### src/rtl/q_maze_pkg.sv
// Shared types and constants for the 6x6 maze Q-learning exploit agent.
// States are numbered 1..36; 0 and 37..63 are illegal encodings.
package q_maze_pkg;

    localparam int STATE_W   = 6;
    localparam int N_STATES  = 37;
    localparam int N_ACT     = 4;
    localparam int Q_W       = 32;
    localparam int MIN_STATE = 1;
    localparam int MAX_STATE = 36;

    typedef logic [STATE_W-1:0]     state_t;
    typedef logic signed [Q_W-1:0]  q_t;

    // Move encoding: DOWN=+6, RIGHT=+1, UP=-6, LEFT=-1
    typedef enum logic [1:0] {
        ACT_DOWN  = 2'd0,
        ACT_RIGHT = 2'd1,
        ACT_UP    = 2'd2,
        ACT_LEFT  = 2'd3
    } action_e;

    typedef enum logic [2:0] {
        ST_IDLE,
        ST_CHECK,
        ST_SCAN,
        ST_REQ,
        ST_UPDATE,
        ST_FIN
    } agent_state_e;

    // True when s encodes a real maze cell
    function automatic logic state_valid(input state_t s);
        return (s >= state_t'(MIN_STATE)) && (s <= state_t'(MAX_STATE));
    endfunction

endpackage

### src/rtl/q_argmax_scan.sv
// Streaming argmax over the Q values of one state. Values arrive one per
// cycle with their action index; a strictly-greater value replaces the
// running best, so ties keep the lowest index seen first.
module q_argmax_scan
    import q_maze_pkg::*;
(
    input  logic    clk,
    input  logic    rst,
    input  logic    clear_i,
    input  logic    valid_i,
    input  action_e idx_i,
    input  q_t      data_i,
    output action_e best_idx_o
);

    logic    have_q;
    q_t      best_val_q;
    action_e best_idx_q;

    // Track the running maximum; the first value of a scan is always taken
    always_ff @(posedge clk) begin
        // NOTE: sequential state uses non-blocking assignments so every
        // register samples pre-edge values regardless of statement order.
        if (rst) begin
            have_q     <= 1'b0;
            best_val_q <= '0;
            best_idx_q <= ACT_DOWN;
        end else if (clear_i) begin
            have_q     <= 1'b0;
            best_val_q <= '0;
            best_idx_q <= ACT_DOWN;
        end else if (valid_i && (!have_q || (data_i > best_val_q))) begin
            have_q     <= 1'b1;
            best_val_q <= data_i;
            best_idx_q <= idx_i;
        end
    end

    assign best_idx_o = best_idx_q;

endmodule

### src/rtl/q_exploit_agent.sv
// Greedy-policy exploit agent: for each state, reads the 4 Q entries,
// issues the argmax action to the maze step responder and follows the
// returned state until target, step limit, illegal state or revisit.
// Optional feature macro: Q_EXPLOIT_LOOP_DETECT_EN (visited-state mask).
module q_exploit_agent
    import q_maze_pkg::*;
#(
    parameter int MAX_STEPS = 64,
    parameter int CNT_W     = 8
) (
    input  logic               clk,
    input  logic               rst,
    input  logic               start,
    input  logic [5:0]         start_state,
    input  logic [5:0]         target_state,
    output logic [5:0]         q_rd_state,
    output logic [1:0]         q_rd_act,
    input  logic signed [31:0] q_rd_data,
    output logic               step_req,
    output logic [3:0]         action,
    input  logic               step_ack,
    input  logic [5:0]         next_state,
    output logic [5:0]         cur_state,
    output logic [CNT_W-1:0]   step_count,
    output logic               busy,
    output logic               done_o,
    output logic               reached,
    output logic               timeout,
    output logic               err,
    output logic               loop
);

    agent_state_e     state_q;
    state_t           cur_state_q;
    state_t           target_q;
    state_t           next_q;
    logic [CNT_W-1:0] count_q;
    logic [2:0]       scan_cnt_q;
    logic             step_req_q;
    logic             busy_q;
    logic             done_q;
    logic             reached_q;
    logic             timeout_q;
    logic             err_q;
    logic             loop_q;

    logic             end_err;
    logic             end_reached;
    logic             end_timeout;
    logic             scan_clear;
    logic             scan_valid;
    action_e          scan_idx;
    action_e          best_idx;
    logic             loop_hit;

    // Run-end decisions in CHECK, in priority order err > reached > timeout
    always_comb begin
        // NOTE: every combinational output gets a default first so no path
        // leaves it unassigned and a latch is never inferred.
        end_err     = 1'b0;
        end_reached = 1'b0;
        end_timeout = 1'b0;
        if (!state_valid(cur_state_q)) begin
            end_err = 1'b1;
        end else if (cur_state_q == target_q) begin
            end_reached = 1'b1;
        end else if (count_q == CNT_W'(MAX_STEPS)) begin
            end_timeout = 1'b1;
        end
    end

    // Scan control: address k goes out in scan cycle k, its data returns in
    // cycle k+1, so the scanner consumes data in cycles 1..4
    always_comb begin
        scan_clear = (state_q == ST_SCAN) && (scan_cnt_q == 3'd0);
        scan_valid = (state_q == ST_SCAN) && (scan_cnt_q != 3'd0);
        scan_idx   = action_e'(scan_cnt_q[1:0] - 2'd1);
    end

    q_argmax_scan u_scan (
        .clk        (clk),
        .rst        (rst),
        .clear_i    (scan_clear),
        .valid_i    (scan_valid),
        .idx_i      (scan_idx),
        .data_i     (q_rd_data),
        .best_idx_o (best_idx)
    );

`ifdef Q_EXPLOIT_LOOP_DETECT_EN
    logic [N_STATES-1:0] visited_q;

    // Flag a returned state that this run has already moved into
    always_comb begin
        loop_hit = state_valid(next_state) && visited_q[next_state];
    end

    // Visited mask: cleared on accepted start, marked when a move is applied
    always_ff @(posedge clk) begin
        // NOTE: the mask is a small flop vector, so it is reset explicitly;
        // a RAM-style table would instead be cleared by the start sequence.
        if (rst) begin
            visited_q <= '0;
        end else if ((state_q == ST_IDLE) && start) begin
            visited_q <= '0;
        end else if ((state_q == ST_UPDATE) && state_valid(next_q)) begin
            visited_q[next_q] <= 1'b1;
        end
    end
`else
    assign loop_hit = 1'b0;
`endif

    // Main control FSM with registered outputs
    always_ff @(posedge clk) begin
        if (rst) begin
            state_q     <= ST_IDLE;
            cur_state_q <= '0;
            target_q    <= '0;
            next_q      <= '0;
            count_q     <= '0;
            scan_cnt_q  <= '0;
            step_req_q  <= 1'b0;
            busy_q      <= 1'b0;
            done_q      <= 1'b0;
            reached_q   <= 1'b0;
            timeout_q   <= 1'b0;
            err_q       <= 1'b0;
            loop_q      <= 1'b0;
        end else begin
            done_q <= 1'b0;
            case (state_q)
                ST_IDLE: begin
                    if (start) begin
                        cur_state_q <= start_state;
                        target_q    <= target_state;
                        count_q     <= '0;
                        reached_q   <= 1'b0;
                        timeout_q   <= 1'b0;
                        err_q       <= 1'b0;
                        loop_q      <= 1'b0;
                        busy_q      <= 1'b1;
                        state_q     <= ST_CHECK;
                    end
                end
                ST_CHECK: begin
                    if (end_err || end_reached || end_timeout) begin
                        err_q     <= end_err;
                        reached_q <= end_reached;
                        timeout_q <= end_timeout;
                        busy_q    <= 1'b0;
                        done_q    <= 1'b1;
                        state_q   <= ST_FIN;
                    end else begin
                        scan_cnt_q <= '0;
                        state_q    <= ST_SCAN;
                    end
                end
                ST_SCAN: begin
                    if (scan_cnt_q == 3'd4) begin
                        step_req_q <= 1'b1;
                        state_q    <= ST_REQ;
                    end else begin
                        scan_cnt_q <= scan_cnt_q + 3'd1;
                    end
                end
                ST_REQ: begin
                    if (step_ack) begin
                        step_req_q <= 1'b0;
                        next_q     <= next_state;
                        if (loop_hit) begin
                            loop_q  <= 1'b1;
                            busy_q  <= 1'b0;
                            done_q  <= 1'b1;
                            state_q <= ST_FIN;
                        end else begin
                            state_q <= ST_UPDATE;
                        end
                    end
                end
                ST_UPDATE: begin
                    cur_state_q <= next_q;
                    count_q     <= count_q + CNT_W'(1);
                    state_q     <= ST_CHECK;
                end
                ST_FIN: begin
                    state_q <= ST_IDLE;
                end
                default: begin
                    state_q <= ST_IDLE;
                end
            endcase
        end
    end

    assign q_rd_state = cur_state_q;
    assign q_rd_act   = scan_cnt_q[1:0];
    assign step_req   = step_req_q;
    assign action     = {2'b00, best_idx};
    assign cur_state  = cur_state_q;
    assign step_count = count_q;
    assign busy       = busy_q;
    assign done_o     = done_q;
    assign reached    = reached_q;
    assign timeout    = timeout_q;
    assign err        = err_q;
    assign loop       = loop_q;

endmodule

### config.mk
export PLATFORM = ihp-sg13g2
export DESIGN_NAME = q_exploit_agent
export DESIGN_NICKNAME = d
export VERILOG_FILES = /design/src/rtl/q_maze_pkg.sv /design/src/rtl/q_argmax_scan.sv /design/src/rtl/q_exploit_agent.sv
export SDC_FILE = /design/constraint.sdc
export NUM_CORES = 1
export LEC_CHECK = 0
export BUFFER_PORTS_ARGS = -buffer_cell sg13g2_buf_4
export CORE_MARGIN = 20
export CORE_UTILIZATION = 60
export CTS_BUF_LIST = sg13g2_buf_4 sg13g2_buf_8 sg13g2_buf_16
export DETAILED_ROUTE_END_ITERATION = 8
export PLACE_DENSITY = 0.86
export SLEW_MARGIN = 20
export SYNTH_ARGS = -nofsm -noshare
export SYNTH_HDL_FRONTEND = slang
export SYNTH_SLANG_ARGS = --single-unit
### constraint.sdc
create_clock -name clk -period 2.4 [get_ports clk]
set_input_delay 0.48 -clock clk [delete_from_list [all_inputs] [get_ports clk]]
set_output_delay 0.48 -clock clk [all_outputs]
set_load 0.01 [all_outputs]
### After elaboration in Yosys (flattened, before gate mapping)

Index checks and enable logic that the tools add are counted.

* add/sub/neg operators: 3
* magnitude comparators: 3
* equality and inequality tests: 13
* muxes and demuxes: 32
* bitwise logic cells: 1
* reduce and logical (&&, ||, !) cells: 24

Operators by type and width (count)
* $gt A32 B32 Y1: 1
* $mux W3: 6
* $pmux W8 S2: 1
* $mux W1: 15
* $pmux W3 S5: 1
* $pmux W6 S2: 1
* $reduce_and A3 Y1: 4
* $ne A2 B2 Y1 const B: 5
* $pmux W1 S2: 5
* $add A8 B1 Y8 const B: 1
* $eq A8 B7 Y1 const B: 1
* $mux W8: 1
* $reduce_bool A2 Y1: 4
* $eq A3 B2 Y1 const B: 2
* $eq A3 B3 Y1 const B: 2
* $eq A6 B6 Y1: 1
* $ge A6 B1 Y1 const B: 1
* $le A6 B6 Y1 const B: 1
* $logic_not A3 Y1: 2
* $mux W6: 1
* $pmux W3 S2: 1
* $reduce_and A2 Y1: 3
* $logic_and A1 B1 Y1: 4
* $reduce_or A2 Y1: 2
* other kinds (8): 10

* register bits after elaboration: 73
* input bits: 54
* word-level logic and storage cells: 91

### Longest topological paths before layout

Gate-level depths: netlist of the first run.

* depth after elaboration: 7
* depth in mapped cells: 10

### Hierarchy

From an unflattened synthesis of the first run, not the netlist that was laid out.

* cells, all modules: 744
* area total of the unflattened synthesis: 10091.5 sq um

Modules (own cells, without submodules)
* q_argmax_scan: instances 1, cells each 503, area an instance 6301.3 sq um, seq. area each 1714.6 sq um
* q_exploit_agent: instances 1, cells each 241, area an instance 3790.2 sq um, seq. area each 1861.6 sq um

### Worst setup path after synthesis of the first run

No wires, ideal clock.

* kind: input to register
* from: input port q_rd_data[26]
* to: register u_scan.best_val_q[0]
* arrival: 1.558 ns
* data required time: 2.278 ns
* path slack: 0.720 ns
* cell stages on the path: 9
* path buffers: 2
* cell sequence: xor2_1 nor4_2 nand4_1 nor4_1 a21oi_1 o21ai_1 buf_8 buf_16 mux2_1

* longest elaborated chain between the ends: 3

Ends and longest elaborated chain
* from (decl): line q_exploit_agent.sv:18 `input logic signed [31:0] q_rd_data,`
* $gt A32 B32 Y1: line q_argmax_scan.sv:32 `end else if (valid_i && (!have_q || (data_i > best_val_q))) begin`
* $logic_or A1 B1 Y1: line q_argmax_scan.sv:32
* $logic_and A1 B1 Y1: line q_argmax_scan.sv:32
* to (signal assigned): line q_argmax_scan.sv:34 `best_val_q <= data_i;`
* to (decl): line q_argmax_scan.sv:17 `q_t best_val_q;`

Every way passes these cells.
A chain may end at the register's enable or synchronous reset.

### Final worst setup path of the first run

* from: register u_scan.best_val_q[24]
* to: register u_scan.best_val_q[1]

* longest elaborated chain between the ends: 3

Ends and longest elaborated chain (line)
* $gt A32 B32 Y1: q_argmax_scan.sv:32
* $logic_or A1 B1 Y1: q_argmax_scan.sv:32
* $logic_and A1 B1 Y1: q_argmax_scan.sv:32

Every way passes these cells.

==> flow_summary.json, run 1 <==
{
  "violations": "max-fanout violations",
  "synth_commonest_cells": "dfrbpq_1, and2_1, nor2_1, mux2_1, nand2_1",
  "metal3_wire_length_mm": 6.37,
  "detail_route.wirelength_mm": 15.4,
  "htree_levels": 4,
  "syn-instance-count": 519,
  "synthMostInstantiatedCell": "dfrbpq_1",
  "clock_tree_from_tritoncts": "built",
  "start_util_pct": 62.0,
  "setup_viol": 0,
  "min_clock_period_post_route_ps": 1940,
  "cp-start-kind": "register",
  "place.detailed.hpwl_mm": 12.4,
  "ys.warnings.count": 1,
  "synth-seq-area-share_pct": 43.8,
  "cts.clk_slew.worst_paths_ps": 40,
  "clock_skew_ps": 6.96,
  "fmax_ghz": 0.516,
  "yosys_most_used_dff": "dfrbpq_1",
  "crit_path_end_kind": "register",
  "cts.hold.buffers_added": 0,
  "worst-setup-path-type": "reg -> reg",
  "layout-drive-gt1-share_pct": 16.0,
  "power_leakage_uw": 0.252,
  "dr_drc_count": 0,
  "post_cts_resize_count": 0,
  "floorplan.core_area_um2": 13200,
  "die_width_um": 157,
  "grt_pass1_vias": 3955,
  "die_y_um": 157,
  "wire_per_inst_um": 22.3,
  "clockRootBuffer": "buf_4",
  "stdcell_area_um2": 10500,
  "slew_viol_final": 0,
  "cp_max_fo": 8,
  "top_level_ports": 87,
  "layout_worst_path_cycle_share_pct": 80.8,
  "synthDistinctLibCells": 34,
  "timing.final.hold_violations": 0,
  "cts.sink_count": 73,
  "placed_cell_area_um2": 9700,
  "cts_buffer_depth": 2,
  "drv_fanout": 1,
  "diodes": 0,
  "worst_slew_margin_rel_pct": 85.7,
  "grt_max_degree": 17,
  "numCtsBuffers": 17,
  "cp.required_ps": 2730,
  "grt_setup_unrepaired": "no",
  "synth_top_cell_area_share_pct": 43.8,
  "skew_pair_late_insertion_delay_ps": 450,
  "grt_pass1_wl_mm": 24.7,
  "rows": 30,
  "area.growth.synth_to_final_pct": 28.3,
  "ys_top_cells_by_area": "dfrbpq_1, mux2_1, and2_1",
  "overall_die_area_um2": 24500,
  "worst-endpoint-arrival_ps": 2270,
  "setup_tns_ps": 0,
  "grt.total_usage_pct": 8.83,
  "run_status": "finished with violations",
  "cap_violations": 0,
  "syn_area_per_cell_um2": 15.7,
  "detailedRoute.firstIterationViolations": 168,
  "postRouteAntennaNets": 0,
  "syn_area_um2": 8160,
  "finalWeightedCongestion": 0.520,
  "yosys_register_bits": 73,
  "routedLengthmetal2_mm": 8.70,
  "ratio_of_routed_vias_to_standard_cells": 5.49,
  "antenna_found_initial": 0,
  "hold_path_class": "in -> reg",
  "postCtsSetupBuffers": 0,
  "cellPowerDensity_nw_per_um2": 373,
  "metal4RoutedLength_um": 363,
  "tightest_slew_ps": 358,
  "peakVddDrop_mv": 11.4,
  "via_count": 3800,
  "tap-cell-count": 0,
  "library_cell_occupying_the_most_area_in_the_post_synthesis_netlist": "dfrbpq_1",
  "grt.overflow.total": 0,
  "port-buffer-count": 83,
  "drt-pass1-iter-count": 4,
  "final_net_count": 741
}
[area by class of cell]
cell class / instances / area (um2)
sequential: 73 / 3580
tie: 76 / 552
inverter: 19 / 103
clock buffer: 17 / 740
multi-input combinational: 390 / 4060
timing repair buffer: 110 / 1400
fill: 523 / 2700
clock inverter: 7 / 38.1
[state kept, by name, indices dropped and copies added, names as in the netlist]
signal / cells
scan_cnt_q: 3
step_count: 8
next_q: 6
timeout: 1
u_scan.best_val_q: 32
cur_state: 6
step_req: 1
u_scan.have_q: 1
busy: 1
reached: 1
done_o: 1
state_q: 3
u_scan.best_idx_o: 2
target_q: 6
err: 1
[final timing paths]
kind,startpoint,to,slack [ps],cells past startpoint
max reg2reg,u_scan.best_val_q[24],u_scan.best_val_q[1],460,10
min,rst,next_q[1],170,2
max,u_scan.best_val_q[24],u_scan.best_val_q[1],460,10
min reg2reg,next_q[1],next_q[1],300,2
[power by group]
| part | switching, uW | internal (uW) |
|---|---|---|
| Clock | 419 | 1020 |
| Combinational | 326 | 307 |
| Sequential | 62.9 | 1770 |
[metrics by stage]
step                      instances  setup WS (ps)  hold WS (ps)  util, %  power, uW
final                           692            461           174     79.5       3910
after global placement          668            296           283     73.6       2450
after floorplan                 593            720           277        -       2270
after global routing            692            264           160     79.5       4050
after detailed placement        668            205           292     73.6       2480
after CTS                       692            472           161     79.5       3930
[placed cells by master, fill, tap and decap left out]
| master | netlist | routed |
|---|---|---|
| nor3_1 | 22 | 22 |
| or3_1 | 3 | 3 |
| nor2b_1 | 26 | 26 |
| a21oi_1 | 25 | 25 |
| a22oi_1 | 7 | 7 |
| tielo | 1 | 3 |
| nor2b_2 | 2 | 2 |
| xor2_1 | 13 | 13 |
| buf_4 | 2 | 84 |
| mux2_2 | 4 | 4 |
| or2_1 | 3 | 3 |
| o21ai_1 | 19 | 19 |
| dfrbpq_1 | 73 | 73 |
| nand2_1 | 36 | 36 |
| nand3_1 | 8 | 8 |
| inv_1 | 19 | 26 |
| mux2_1 | 38 | 38 |
| tiehi | 1 | 73 |
| nor3_2 | 1 | 1 |
| buf_1 | 26 | 27 |
| xnor2_1 | 15 | 15 |
| nor4_2 | 1 | 1 |
| nand2b_1 | 28 | 28 |
| a221oi_1 | 4 | 4 |
| nand4_1 | 4 | 4 |
| nor4_1 | 12 | 12 |
| and2_1 | 70 | 70 |
| nand3b_1 | 3 | 3 |
| buf_16 | 3 | 16 |
| nor2_2 | 3 | 3 |
| nor2_1 | 41 | 41 |
| and3_1 | 2 | 2 |
[logic make-up (layout without fill, tap and decap cells)]
| family | Yosys count | count (layout) | share of synthesized area [%] |
|---|---|---|---|
| buf+inv | 54 | 153 | 6.22 |
| simple gates | 265 | 265 | 28.9 |
| other cells | 2 | 76 | 0.178 |
| flops | 73 | 73 | 43.8 |
| mux | 42 | 42 | 9.42 |
| xor+xnor | 28 | 28 | 4.98 |
| compound gates | 55 | 55 | 6.53 |
[layer usage]
layer	up-vias	GRT usage (%)	share of wire, %
Metal5	-	0	0
Metal2	1685	23.7	56
Metal3	74	12.9	41
Metal1	2041	-	-
Metal4	0	0.0568	2.4
[critical path, cell delays in order, from the launching register on]
cell      delay, ps
dfrbpq_1        190
nor2b_2          90
nand2b_1        100
nor4_2          110
nand4_1         290
nor4_1          220
a21oi_1         110
o21ai_1          60
buf_1           180
buf_1           250
mux2_1          220
(Power assumes the default switching activity.)
==> run 2: changes to the inputs <==
Settings changed: ABC_AREA set to 1, CORE_UTILIZATION 60 to 52, PLACE_DENSITY 0.86 to 0.79.
Clock period 2.4 ns to 1.6 ns, I/O delays scaled along.
==> flow_summary.json, run 2 <==
{
  "run_status": "finished with violations",
  "violations": "max-fanout violations",
  "crit_path_end_kind": "register",
  "postRouteAntennaNets": 0,
  "timing.final.hold_violations": 0,
  "clock_skew_ps": 7.88,
  "worst_r2r_endpoint": "u_scan.best_val_q[15]",
  "skew_pair_late_insertion_delay_ps": 460,
  "ys_top_cells_by_area": "dfrbpq_1, nand2_1, nor2_2",
  "r2r_start": "u_scan.best_val_q[22]",
  "layout_common_cells": "nand2_1, inv_1, buf_4, tiehi, dfrbpq_1",
  "clockRootBuffer": "buf_4",
  "tap-cell-count": 0,
  "mostFrequentLayoutCell": "nand2_1",
  "start_util_pct": 54.7,
  "library_cell_occupying_the_most_area_in_the_post_synthesis_netlist": "dfrbpq_1",
  "timing.critical_path.cells": "inv_2 > a22oi_1 > nand3_1 > buf_1 > buf_1 > inv_1 > nand2_1 > nand2_1 > nand2_1 > nand3_1 > nand2_2 > nand2_2 > nand2_2 > inv_8 > buf_8 > nor2_2 > nor2_2",
  "port-buffer-count": 83,
  "largest-register": "u_scan.best_val_q",
  "worst_path_largest_cell_delay_ps": 200,
  "cts_buffer_depth": 2,
  "drt-pass1-iter-count": 4,
  "synthDistinctLibCells": 33,
  "dr_drc_count": 0,
  "drv_fanout": 1,
  "placed_cell_area_um2": 10300,
  "cp_max_fo": 7,
  "die_y_um": 167,
  "ratio_of_routed_vias_to_standard_cells": 5.20,
  "worst-setup-path-type": "reg -> reg",
  "cp-start-kind": "register",
  "layout_worst_path_cycle_share_pct": 96.2,
  "place.detailed.hpwl_mm": 13.8,
  "cap_violations": 0,
  "min_clock_period_post_route_ps": 1540,
  "worstHoldEndpoint": "target_q[2]",
  "layout_fillers": 714,
  "syn_area_per_cell_um2": 13.1,
  "fmax_ghz": 0.650,
  "synth_commonest_cells": "nand2_1, inv_1, dfrbpq_1, nor2_2, nor2_1",
  "tightest_slew_ps": 333,
  "ys.warnings.count": 1,
  "finalPower_uw": 6640,
  "slew_viol_final": 0,
  "final_net_count": 904,
  "fin_util_pct": 74.3,
  "cpMaxStageDelayCell": "dfrbpq_2",
  "grt_setup_unrepaired": "yes",
  "yosys_register_bits": 73,
  "die_width_um": 167,
  "peakVddDrop_mv": 21.2,
  "htree_levels": 4,
  "grt_max_degree": 17,
  "worst-endpoint-arrival_ps": 1880,
  "setup_viol": 0,
  "power_leakage_uw": 0.329,
  "finalWeightedCongestion": 0.516,
  "ff2ff_setup_slack_ps": 60,
  "grt_pass1_vias": 4440,
  "antenna_found_initial": 0,
  "stdcell_area_um2": 11400,
  "overall_die_area_um2": 27900,
  "worst_slew_margin_rel_pct": 86.7,
  "detail_route.wirelength_mm": 17.2,
  "cp.required_ps": 1940,
  "synthMostInstantiatedCell": "nand2_1",
  "wire_per_inst_um": 20.1,
  "numCtsBuffers": 17,
  "rows": 32,
  "largest_register_ffs": 32,
  "clock_tree_from_tritoncts": "built",
  "holdPathStages": 3,
  "detailedRoute.firstIterationViolations": 243,
  "hold_path_class": "in -> reg",
  "grt.overflow.total": 0,
  "top_level_ports": 87,
  "area.growth.synth_to_final_pct": 35.9,
  "grt_pass1_wl_mm": 27.3,
  "floorplan.core_area_um2": 15300,
  "syn_area_um2": 8380,
  "yosys_most_used_dff": "dfrbpq_1",
  "diodes": 0,
  "synth-seq-area-share_pct": 42.7,
  "syn-instance-count": 638,
  "reg2regPathDepth": 17,
  "hold_slack_ps": 26.3,
  "via_count": 4442,
  "cts.clk_slew.worst_paths_ps": 40,
  "grt.total_usage_pct": 8.42,
  "cellPowerDensity_nw_per_um2": 584,
  "worstHoldStart": "target_state[2]",
  "cts.sink_count": 73,
  "synth_top_cell_area_share_pct": 42.7,
  "setup_tns_ps": 0,
  "layout-drive-gt1-share_pct": 25.3
}
-- run 2: final cells by class --
| cell class | instances | area (um2) | area share (%) |
|---|---|---|---|
| clock inverter | 7 | 38.1 | 0.335 |
| sequential | 73 | 3590 | 31.5 |
| inverter | 100 | 573 | 5.04 |
| tie | 76 | 552 | 4.84 |
| clock buffer | 17 | 740 | 6.50 |
| timing repair buffer | 152 | 1980 | 17.4 |
| multi-input combinational | 430 | 3920 | 34.4 |
-- run 2: worst max path at each step --
| stage | start | end | cells past startpoint |
|---|---|---|---|
| floorplan | q_rd_data[30] | u_scan.best_idx_o[0] | 17 |
| finish | u_scan.best_val_q[22] | u_scan.best_val_q[15] | 17 |
| global route | u_scan.best_val_q[24] | u_scan.best_val_q[12] | 16 |
| CTS | u_scan.best_val_q[29] | u_scan.best_val_q[7] | 14 |
| global placement | q_rd_data[30] | u_scan.best_val_q[17] | 16 |
| detailed placement | q_rd_data[28] | u_scan.best_val_q[7] | 16 |
-- run 2: worst max-delay path: cells and delay by family, from the launching register on --
kind,cells,cell delay (ps)
and+or+nand+nor,10,660
buffers and inverters,6,420
DFF,1,200
AOI/OAI and AO/OA,1,120
-- run 2: through the flow --
step                worst slack (ps)  cells
global placement               -75.3    817
CTS                             53.8    841
global route                   -55.7    855
detailed placement              -108    817
floorplan                        130    712
finish                          61.3    855
-- run 2: power by group --
group	total (uW)	internal [uW]	switching, uW
sequential	2970	2810	159
clock	2170	1540	626
combinational	1510	681	830
total	6640	5030	1610
-- run 2: logic make-up (layout without fill, tap and decap cells) --
logic type	after synthesis	after routing	synth area share, %
AND/OR/NAND/NOR	338	338	35.1
buffers and inverters	133	276	11.3
AO/OA/AOI/OAI	84	84	9.38
flip-flops	73	73	42.7
XOR/XNOR	8	8	1.39
other	2	76	0.173
-- run 2: what timing repair did --
item / 4_1_cts / 5_1_grt
hold buffers: 0 / 6
gates resized for setup: 0 / 24
setup buffers: 0 / 8
endpoints found under the setup margin: 0 / 35
endpoints found under the hold margin: 0 / 7
-- run 2: metal layers --
metal | vias to the layer above | wire [um] | GRT usage (%)
Metal5 | - | 0 | 0
Metal4 | 0 | 641 | 0.112
Metal3 | 130 | 6670 | 12.1
Metal2 | 1916 | 9870 | 22.8
Metal1 | 2396 | - | -
==> run 3: changes to the inputs <==
Settings changed: CORE_UTILIZATION 52 to 57, PLACE_DENSITY 0.79 to 0.82.
Clock period 1.6 ns to 1.52 ns, I/O delays scaled along.
==> flow_summary.json, run 3 (synthesized netlist as in run 2, its figures left out) <==
{
  "dr_drc_count": 0,
  "reg2regPathDepth": 17,
  "detail_route.wirelength_mm": 19.5,
  "top_level_ports": 87,
  "violations": "max-fanout violations, negative setup slack",
  "die_width_um": 161,
  "critical-path-top-cell-by-count": "nand2_1",
  "clock_tree_from_tritoncts": "built",
  "metal4RoutedLength_mm": 1.22,
  "finalWeightedCongestion": 0.514,
  "rows": 31,
  "metal3_wire_length_mm": 7.10,
  "combinationalPowerShare_pct": 24.1,
  "run_status": "finished with violations",
  "p_int_uw": 5360,
  "grt.total_usage_pct": 9.43,
  "overall_die_area_um2": 26000,
  "worst_path_largest_cell_delay_ps": 210,
  "largest_register_ffs": 32,
  "cap_violations": 0,
  "wire_per_inst_um": 21.6,
  "ff2ff_setup_slack_ps": -100,
  "timing.critical_path.cells": "nand2b_1 > o21ai_1 > nor2_2 > buf_1 > nand2b_1 > nor2_1 > nor2b_1 > nand2_1 > nand2_1 > nand3_1 > nand2_2 > nand2_2 > nand2_2 > buf_2 > nand2_1 > nand2_1 > nor2b_1",
  "cts_buffer_depth": 2,
  "via_count": 4915,
  "worstHoldStart": "target_state[3]",
  "cts.sink_count": 73,
  "numCtsBuffers": 17,
  "mostFrequentLayoutCell": "nand2_1",
  "drv_fanout": 1,
  "place_worst_setup_slack_ps": -188,
  "timing.final.hold_violations": 0,
  "switching_share_pct": 25.0,
  "grt_setup_unrepaired": "yes",
  "routedLengthmetal2_mm": 11.1,
  "peakVddDrop_mv": 8.69,
  "layout_fillers": 519,
  "largest-register": "u_scan.best_val_q",
  "slew_viol_final": 0,
  "port-buffer-count": 83,
  "clock_skew_ps": 12.3,
  "antenna_found_initial": 0,
  "layout_worst_path_cycle_share_pct": 107,
  "worst-endpoint-arrival_ps": 1960,
  "die_y_um": 161,
  "clkPwrFrac_pct": 32.2,
  "diodes": 0,
  "grt.overflow.total": 0,
  "detailedRoute.firstIterationViolations": 344,
  "setup_viol": 34,
  "holdPathStages": 3,
  "cellPowerDensity_nw_per_um2": 604,
  "layout_common_cells": "nand2_1, inv_1, buf_1, buf_4, tiehi",
  "power.net_switching_uw": 1790,
  "grt_pass1_vias": 4694,
  "cpMaxStageDelayCell": "dfrbpq_1",
  "floorplan.core_area_um2": 14200,
  "grt_max_degree": 17,
  "ratio_of_routed_vias_to_standard_cells": 5.46,
  "worst_slew_margin_rel_pct": 86.7,
  "cts.clk_slew.worst_paths_ps": 40,
  "drt-pass1-iter-count": 5,
  "hold_path_class": "in -> reg",
  "worst-setup-path-type": "reg -> reg",
  "tightest_slew_ps": 334,
  "setup_slack_ps": -102,
  "r2r_start": "u_scan.best_val_q[13]",
  "area.growth.synth_to_final_pct": 41.4,
  "worst_r2r_endpoint": "u_scan.best_val_q[27]",
  "fmax_ghz": 0.616,
  "layout-drive-gt1-share_pct": 25.4,
  "seq_power_share_pct": 43.6,
  "cp_max_fo": 3,
  "start_util_pct": 59.1,
  "skew_pair_late_insertion_delay_ps": 460,
  "min_clock_period_post_route_ps": 1620,
  "htree_levels": 4,
  "place.detailed.hpwl_mm": 14.0,
  "final_cell_count_no_fill": 901,
  "tap-cell-count": 0,
  "crit_path_end_kind": "register",
  "postRouteAntennaNets": 0,
  "worstHoldEndpoint": "target_q[3]",
  "power_leakage_uw": 0.250,
  "grt_pass1_wl_mm": 28.4,
  "placedCellCount": 863,
  "final_net_count": 950,
  "cp.required_ps": 1860,
  "cp-start-kind": "register",
  "clockRootBuffer": "buf_4"
}
==> run 3: cell type report <==
class	instances	area (um2)	share of cell area, %
repair buffers	198	2400	20.2
flip-flops and latches	73	3590	30.3
multi-input cells	430	3960	33.4
inverters	100	573	4.84
clock buffers	17	740	6.25
clock inverters	7	38.1	0.322
tie cells	76	552	4.66
==> run 3: repair_timing <==
item,4_1_cts,5_1_grt
setup buffers,0,10
gates resized for setup,7,38
pin swaps,2,19
hold buffers,4,0
setup endpoints to repair,34,36
hold endpoints to repair,4,0
==> run 3: power by group through the flow <==
stage / Clock, uW / Sequential, uW / Combinational, uW
final: 2300 / 3120 / 1730
after global routing: 2420 / 3140 / 1890
after CTS: 2320 / 3120 / 1590
after detailed placement: 0 / 3150 / 1550
after global placement: 0 / 3140 / 1490
after floorplan: 0 / 3110 / 975
==> run 3: worst max-delay path, delay by kind of cell (launching register included) <==
family                 cells  cell delay [ps]
buffers and inverters      2              220
AO/OA/AOI/OAI              1              100
flip-flops                 1              210
AND/OR/NAND/NOR           14              970
==> run 3: per-layer routing <==
layer	up-vias	track usage, %	share of wire, %
Metal1	2495	-	-
Metal2	2194	26.1	57
Metal3	218	12.8	36
Metal4	8	0.543	6.3
Metal5	-	0	0.33
==> run 3: worst max-delay path by stage <==
stage,startpoint,endpoint,slack [ps]
after detailed placement,q_rd_data[28],u_scan.best_val_q[29],-190
after global routing,u_scan.best_val_q[21],u_scan.best_val_q[27],-220
after CTS,u_scan.best_val_q[24],u_scan.best_val_q[2],-2
after floorplan,q_rd_data[30],u_scan.best_idx_o[0],70
final,u_scan.best_val_q[13],u_scan.best_val_q[27],-100
after global placement,q_rd_data[28],u_scan.best_val_q[16],-140
==> run 3: through the flow <==
step | instance area [um2] | power, uW | util, % | hold WS, ps | TNS (ps)
finish | 11800 | 7150 | 83.6 | 16.8 | -2140
global route | 11800 | 7450 | 83.6 | 8.88 | -5570
CTS | 11500 | 7030 | 81.2 | 5.25 | -2.48
detailed placement | 10600 | 4700 | 74.9 | 293 | -4970
global placement | 10600 | 4630 | 74.9 | 291 | -4090
floorplan | 8910 | 4090 | - | 271 | 0
